## config.mk

```make
export PLATFORM = ihp-sg13g2
export DESIGN_NAME = aes_round_scheduler
export DESIGN_NICKNAME = d
export VERILOG_FILES = /design/src/rtl/aes_pkg.sv /design/src/rtl/aes_rr_arb2.sv /design/src/rtl/aes_round_scheduler.sv
export SDC_FILE = /design/constraint.sdc
export NUM_CORES = 1
export LEC_CHECK = 0
export BUFFER_PORTS_ARGS = -buffer_cell sg13g2_buf_2
export CELL_PAD_IN_SITES_DETAIL_PLACEMENT = 2
export CELL_PAD_IN_SITES_GLOBAL_PLACEMENT = 2
export CORE_MARGIN = 25
export CORE_UTILIZATION = 31
export DETAILED_ROUTE_END_ITERATION = 10
export GPL_TIMING_DRIVEN = 0
export PLACE_DENSITY = 0.8
export SYNTH_ARGS = -nofsm -noshare
export SYNTH_HDL_FRONTEND = slang
export SYNTH_SLANG_ARGS = --single-unit
```

## constraint.sdc

```tcl
create_clock -name clk -period 1.3 [get_ports clk]
set_input_delay 0.065 -clock clk [delete_from_list [all_inputs] [get_ports clk]]
set_output_delay 0.065 -clock clk [all_outputs]
set_load 0.1 [all_outputs]
```

## src/rtl/aes_pkg.sv

```systemverilog
// Shared constants and FSM encoding for the AES round-core scheduler.
package aes_pkg;

  localparam int unsigned AES_BLK_W      = 128;
  localparam int unsigned ARM_CYCLES_DEF = 2;
  localparam int unsigned TIMEOUT_DEF    = 32;

  typedef enum logic [2:0] {
    ST_IDLE   = 3'd0,
    ST_LAUNCH = 3'd1,
    ST_ARM    = 3'd2,
    ST_WAIT   = 3'd3,
    ST_DONE   = 3'd4
  } sched_state_t;

endpackage

```

## src/rtl/aes_rr_arb2.sv

```systemverilog
// Two-way round-robin arbiter; pointer moves away from the winner on advance.
module aes_rr_arb2
  import aes_pkg::*;
(
  input  logic       clk,
  input  logic       rst_n,
  input  logic [1:0] valid,
  input  logic       advance,
  output logic [1:0] grant
);

  logic ptr;

  // Pointer only matters when both channels compete.
  always_comb begin
    grant = 2'b00;
    if (valid == 2'b11) begin
      grant = ptr ? 2'b10 : 2'b01;
    end else begin
      grant = valid;
    end
  end

  // After a ch0 grant the pointer favours ch1, and vice versa.
  always_ff @(posedge clk or negedge rst_n) begin
    if (!rst_n) begin
      ptr <= 1'b0;
    end else if (advance && (grant != 2'b00)) begin
      ptr <= grant[0];
    end
  end

endmodule

```

## src/rtl/aes_round_scheduler.sv

```systemverilog
// Shares one AES-128 round core between two requesters with a watchdog and global hold.
module aes_round_scheduler
  import aes_pkg::*;
#(
  parameter int unsigned TAG_W      = 4,
  parameter int unsigned ARM_CYCLES = ARM_CYCLES_DEF,
  parameter int unsigned TIMEOUT    = TIMEOUT_DEF
) (
  input  logic                 clk,
  input  logic                 rst_n,
  input  logic                 hold,
  input  logic [1:0]           req_valid,
  output logic [1:0]           req_ready,
  input  logic [AES_BLK_W-1:0] req_data0,
  input  logic [AES_BLK_W-1:0] req_data1,
  input  logic [TAG_W-1:0]     req_tag0,
  input  logic [TAG_W-1:0]     req_tag1,
  output logic                 core_start,
  output logic                 core_pause,
  output logic [AES_BLK_W-1:0] core_plaintext,
  input  logic                 core_ready,
  input  logic [AES_BLK_W-1:0] core_data_out,
  output logic                 res_valid,
  input  logic                 res_ready,
  output logic [AES_BLK_W-1:0] res_data,
  output logic                 res_chan,
  output logic [TAG_W-1:0]     res_tag,
  output logic                 res_err
);

  localparam int unsigned WDOG_W = $clog2(TIMEOUT) + 1;
  localparam int unsigned ARM_W  = $clog2(ARM_CYCLES + 1);

  sched_state_t         state, state_nxt;
  logic [ARM_W-1:0]     arm_cnt, arm_cnt_nxt;
  logic [WDOG_W-1:0]    wdog, wdog_nxt;
  logic [AES_BLK_W-1:0] pt_nxt;
  logic [TAG_W-1:0]     job_tag, job_tag_nxt;
  logic                 job_chan, job_chan_nxt;
  logic                 res_valid_nxt;
  logic [AES_BLK_W-1:0] res_data_nxt;
  logic                 res_chan_nxt;
  logic [TAG_W-1:0]     res_tag_nxt;
  logic                 res_err_nxt;
  logic [1:0]           grant;
  logic                 advance;

  assign core_pause = hold;

  aes_rr_arb2 u_arb (
    .clk     (clk),
    .rst_n   (rst_n),
    .valid   (req_valid),
    .advance (advance),
    .grant   (grant)
  );

  // Next-state, job/result updates and the combinational handshake strobes.
  always_comb begin
    state_nxt     = state;
    arm_cnt_nxt   = arm_cnt;
    wdog_nxt      = wdog;
    pt_nxt        = core_plaintext;
    job_tag_nxt   = job_tag;
    job_chan_nxt  = job_chan;
    res_valid_nxt = res_valid;
    res_data_nxt  = res_data;
    res_chan_nxt  = res_chan;
    res_tag_nxt   = res_tag;
    res_err_nxt   = res_err;
    req_ready     = 2'b00;
    core_start    = 1'b0;
    advance       = 1'b0;

    if (!hold) begin
      case (state)
        ST_IDLE: begin
          req_ready = grant;
          if ((req_valid & grant) != 2'b00) begin
            advance      = 1'b1;
            pt_nxt       = grant[1] ? req_data1 : req_data0;
            job_tag_nxt  = grant[1] ? req_tag1 : req_tag0;
            job_chan_nxt = grant[1];
            state_nxt    = ST_LAUNCH;
          end
        end
        ST_LAUNCH: begin
          core_start  = 1'b1;
          arm_cnt_nxt = '0;
          state_nxt   = ST_ARM;
        end
        ST_ARM: begin
          // core_ready may still be high from the previous job here.
          if (arm_cnt == ARM_W'(ARM_CYCLES - 1)) begin
            wdog_nxt  = '0;
            state_nxt = ST_WAIT;
          end else begin
            arm_cnt_nxt = arm_cnt + ARM_W'(1);
          end
        end
        ST_WAIT: begin
          if (core_ready) begin
            res_data_nxt  = core_data_out;
            res_err_nxt   = 1'b0;
            res_chan_nxt  = job_chan;
            res_tag_nxt   = job_tag;
            res_valid_nxt = 1'b1;
            state_nxt     = ST_DONE;
          end else if (wdog == WDOG_W'(TIMEOUT - 1)) begin
            res_data_nxt  = '0;
            res_err_nxt   = 1'b1;
            res_chan_nxt  = job_chan;
            res_tag_nxt   = job_tag;
            res_valid_nxt = 1'b1;
            state_nxt     = ST_DONE;
          end else if (wdog != '1) begin
            wdog_nxt = wdog + WDOG_W'(1);
          end
        end
        ST_DONE: begin
          if (res_ready) begin
            res_valid_nxt = 1'b0;
            state_nxt     = ST_IDLE;
          end
        end
        default: begin
          state_nxt = ST_IDLE;
        end
      endcase
    end
  end

  // State, counters, job and result registers.
  always_ff @(posedge clk or negedge rst_n) begin
    if (!rst_n) begin
      state          <= ST_IDLE;
      arm_cnt        <= '0;
      wdog           <= '0;
      core_plaintext <= '0;
      job_tag        <= '0;
      job_chan       <= 1'b0;
      res_valid      <= 1'b0;
      res_data       <= '0;
      res_chan       <= 1'b0;
      res_tag        <= '0;
      res_err        <= 1'b0;
    end else begin
      state          <= state_nxt;
      arm_cnt        <= arm_cnt_nxt;
      wdog           <= wdog_nxt;
      core_plaintext <= pt_nxt;
      job_tag        <= job_tag_nxt;
      job_chan       <= job_chan_nxt;
      res_valid      <= res_valid_nxt;
      res_data       <= res_data_nxt;
      res_chan       <= res_chan_nxt;
      res_tag        <= res_tag_nxt;
      res_err        <= res_err_nxt;
    end
  end

endmodule

```

### Word level (Yosys, flattened, before mapping)

Index checks and enable logic that the tools add are counted.

* bits in registers: 280
* latch bits: 0
* memory bits (writable): 0
* ROM bits: 0
* bits of input ports: 399
* output and inout bits: 267
* word-level logic and storage cells: 81
* memories kept: 0

* $add $sub $neg: 2
* multipliers: 0
* div/mod/pow operators: 0
* magnitude comparators: 0
* equal/unequal tests: 16
* shifts and indexed selects: 0
* mux-type cells: 35
* bitwise logic cells: 2
* reductions and logical operators: 14

Operators with widths (number)
* $mux W128: 3
* $mux W6: 4
* $mux W3: 5
* $pmux W3 S5: 1
* $ne A2 B2 Y1 const B: 7
* $mux W4: 3
* $pmux W6 S2: 1
* $reduce_bool A2 Y1: 6
* $mux W1: 11
* $mux W2: 5
* $reduce_and A3 Y1: 3
* $add A6 B1 Y6 const B: 1
* $eq A3 B2 Y1 const B: 2
* $eq A6 B5 Y1 const B: 1
* $ne A6 B6 Y1 const B: 1
* $reduce_and A6 Y1: 1
* $reduce_and A5 Y1: 1
* $pmux W2 S2: 1
* $reduce_and A4 Y1: 1
* $eq A3 B1 Y1 const B: 1
* $eq A3 B3 Y1 const B: 1
* $logic_not A3 Y1: 1
* $ne A3 B3 Y1 const B: 1
* $add A2 B1 Y2 const B: 1
* other kinds (6): 6

### Logic depth before layout (Yosys ltp)

* word-level depth: 8
* depth in mapped cells: 9
* gate-level depth less buffers: 4

### By module

A second synthesis with hierarchy kept.

* cell total of the unflattened synthesis: 1392
* area, all modules: 23928.3 um2

By module, submodules not included
* aes_round_scheduler: times used 1, cells an instance 1384, area an instance 23819.4 um2
* aes_rr_arb2: times used 1, cells an instance 8, area an instance 108.9 um2

### Least setup slack after synthesis

OpenSTA, ideal clock, no wires.

* path kind: register -> output
* start point: register u_arb.ptr
* end point: output req_ready[0]
* arrival time: 1.302 ns
* path slack: -0.067 ns
* stages on the path, launching flop included: 7
* cell sequence: dfrbpq_1 -> nand2b_1 -> and2_1 -> buf_2 -> buf_2 -> buf_2 -> nor2_1

* cells in the longest elaborated chain, start to end: 4

RTL lines
* from (decl): RTL line aes_rr_arb2.sv:12 `logic ptr;`
* from (signal assigned): RTL line aes_rr_arb2.sv:29 `ptr <= grant[0];`
* $mux W2: RTL line aes_rr_arb2.sv:18 `grant = ptr ? 2'b10 : 2'b01;`
* $mux W2: RTL line aes_rr_arb2.sv:17 `if (valid == 2'b11) begin`
* $mux W2: RTL line aes_round_scheduler.sv:76 `case (state)`
* $mux W2: RTL line aes_round_scheduler.sv:75 `if (!hold) begin`
* to (decl): RTL line aes_round_scheduler.sv:13 `output logic [1:0] req_ready,`

No other way between the ends.

### Final worst setup path

* start point: register u_arb.ptr
* end point: register core_plaintext[3]

* cells in the longest elaborated chain, start to end: 5
* elaborated cells between the ends (all ways): 6
* classes of those cells: mux: 3; bitwise: 1; reduce/logical: 2

RTL lines
* $mux W2 *: RTL line aes_rr_arb2.sv:18
* $mux W2 *: RTL line aes_rr_arb2.sv:17
* $and A2 B2 Y2: RTL line aes_round_scheduler.sv:79 `if ((req_valid & grant) != 2'b00) begin`
* $reduce_bool A2 Y1: RTL line aes_round_scheduler.sv:79
* $reduce_and A3 Y1 (no line)
* to (signal assigned): RTL line aes_round_scheduler.sv:151 `core_plaintext <= pt_nxt;`
* to (decl): RTL line aes_round_scheduler.sv:20 `output logic [AES_BLK_W-1:0] core_plaintext,`

Mark *: on every way between the ends. The rest lies on a longest branch, timed or not.
A chain may end at the register's enable or synchronous reset.

==> results.tsv <==
metric	value	unit
rsz0062_at_grt	yes	
clk_pin_slew	30	ps
synth_most_common_cell	dfrbpq_1	
numCtsBuffers	44	
p_total	53.8	mW
slowest_delay	210	ps
synth-xor-area-share	0	
hp-class	primary input to flip-flop	
synth-seq-area-share	0.586	
placed_cell_area	0.0302	mm²
cellPowerDensity	1380	mW/mm²
vias	14030	
wl_per_cell	53.5	µm
fp-row-count	72	
crit_type	flip-flop to flip-flop	
vdd_ir_drop_max	48.3	mV
hpwl	74500	µm
cts_buffer_depth	3	
netlist_top_cells_count	280 x dfrbpq_1, 267 x mux2_1, 142 x o21ai_1	
yosysUniqueCellTypes	29	
core-area	0.0746	mm²
synth_top_area_share	0.586	
p_leak	2640	nW
cts_tree	done	
period_share	1.07	
drt_wl_total	118000	µm
post-route-util	0.523	
finalClockSkew	16.5	ps
grt_pass1_wl	150000	µm
ys_warn_count	1	
critPathTopFamily	buffers and inverters	
overflow	0	
ys.flop_type	dfrbpq_1	
critPathBufInv	5	
start_kind	flip-flop	
portBuffers	665	
area_delta_synth_final	66.7	%
gp_congestion	0.648	
drv_fanout	0	
cp_cell_sequence	nand2b_1, and2_2, buf_8, buf_16, buf_16, buf_2, buf_2, mux2_1, mux2_1	
initial_core_util	0.314	
clock-sinks	280	
yosys.area.top_type	dfrbpq_1	
tightest_slew	379	ps
n_tap_cell	0	
fillCellCount	4266	
cap_violations	0	
ant_nets	0	
netlist_instances	1087	
synth_simple_gate_area_frac	0.0602	
drt_iter0_drc	961	
violations	negative setup slack	
synth_area_leaders	dfrbpq_1 59%, mux2_1 21%, o21ai_1 5.5%, nand2_1 4.1%, inv_1 3.2%	
synth_seq_cells	280	
fin_hold_ws	30.0	ps
fmax	0.720	GHz
period_needed	1390	ps
synth_nets	1486	
setup-violations-final	126	
crit_arrival	1580	ps
grt_pass1_vias	14494	
endpoint_kind	flip-flop	
die_h	325	µm
crit_required	1490	ps
setup_tns	-3770	ps
synth_comb_area_leader	multiplexers	
gr-usage-all-layers	0.132	
crit_fanout	8	
final_net_count	2602	
fin_ws	-89.7	ps
clock_latency	330	ps
slowest_stage	mux2_1	
cts.htree.levels	3	
synth_area	0.0234	mm²
muxShareOfSynthArea	0.209	
die-area	0.105	mm²
fp.dieW	325	µm
cts_root_buffer	buf_8	
maxSlewViolCount	0	
dr.pass1.iters	5	
drcViolationCount	0	
hold_viol	0	
avgSynthCellArea	21.5	µm²
status	finished with violations	
io_pins	666	
drive_gt1_frac	0.407	
grt_antenna_before_repair	1	
fin_area	0.0390	mm²
slew_headroom	0.849	
via_per_inst	6.36	
synth_compound_area_frac	0.0623	
grt_max_degree	9	
what timing repair did:
action / in CTS / in global routing
endpoints found under the setup margin: 274 / 264
setup buffers: 38 / 40
pin swaps: 10 / 15
gates resized for setup: 210 / 107
endpoints found under the hold margin: 186 / 8
hold buffers: 228 / 9
kinds of logic after synthesis:
family / after synthesis
compound gates: 158
flops: 280
buf+inv: 203
mux: 269
simple gates: 177
stage by stage:
stage	worst slack (ps)	cells
after floorplan	91.8	1087
after global placement	-2640	1752
after detailed placement	-1210	1860
after CTS	-129	2167
after global routing	-192	2207
final	-89.7	2207
worst paths after layout:
path                                       to  cells after the start          start  slack (ps)
max                         core_plaintext[3]                      9      u_arb.ptr         -90
min                        core_plaintext[98]                      3  req_data0[98]          30
max reg2reg                 core_plaintext[3]                      9      u_arb.ptr         -90
min reg2reg                           wdog[5]                      1        wdog[5]         270
max in group asynchronous  core_plaintext[85]                      5          rst_n         180
min in group asynchronous            res_chan                      2          rst_n         250
per-layer routing:
metal / global-route usage / wire (µm) / share of wire / vias up
Metal1: - / - / - / 6094
Metal2: 0.341 / 64600 / 0.55 / 7496
Metal3: 0.198 / 48200 / 0.41 / 438
Metal4: 0.00532 / 5170 / 0.044 / 2
Metal5: 0 / 49 / 0.00042 / -
power breakdown:
part / switching (mW) / total, mW / internal (mW)
Sequential: 1.90 / 19.3 / 17.4
Combinational: 19.5 / 26.6 / 7.13
Clock: 2.93 / 7.90 / 4.97
Total: 24.3 / 53.8 / 29.5
cell usage in the layout, fill, tap and decap left out, drive strengths merged, types with 7 or more instances in the layout:
cell | synthesis | routed
mux2 | 269 | 269
buf | 67 | 949
nor2 | 8 | 8
nand2 | 133 | 133
dfrbpq | 280 | 280
o21ai | 142 | 142
and2 | 10 | 10
a21oi | 7 | 7
dlygate4sd3 | 0 | 237
inv | 136 | 136
flip-flops by register name, summed over array words and instances, names as in the netlist, 2 cells and up:
name / count
core_plaintext: 128
arm_cnt: 2
wdog: 6
res_data: 128
job_tag: 4
state: 3
res_tag: 4
worst reg2reg max path, delay by kind of cell, from the launching register on:
kind          cells  stage delay (ps)
simple gates      2              190
mux               2              340
buf+inv           5              530
flops             1              190
cell type report:
cell class / count / area, µm² / share of cell area
inverters: 136 / 740 / 0.0190
clock buffers: 49 / 2030 / 0.0519
repair buffers: 1083 / 13400 / 0.343
multi-input cells: 604 / 7850 / 0.201
diodes: 1 / 5.44 / 0.000139
flip-flops and latches: 280 / 13700 / 0.352
plain buffers: 54 / 1310 / 0.0335
Note: power is estimated with default switching activity, not from simulation.
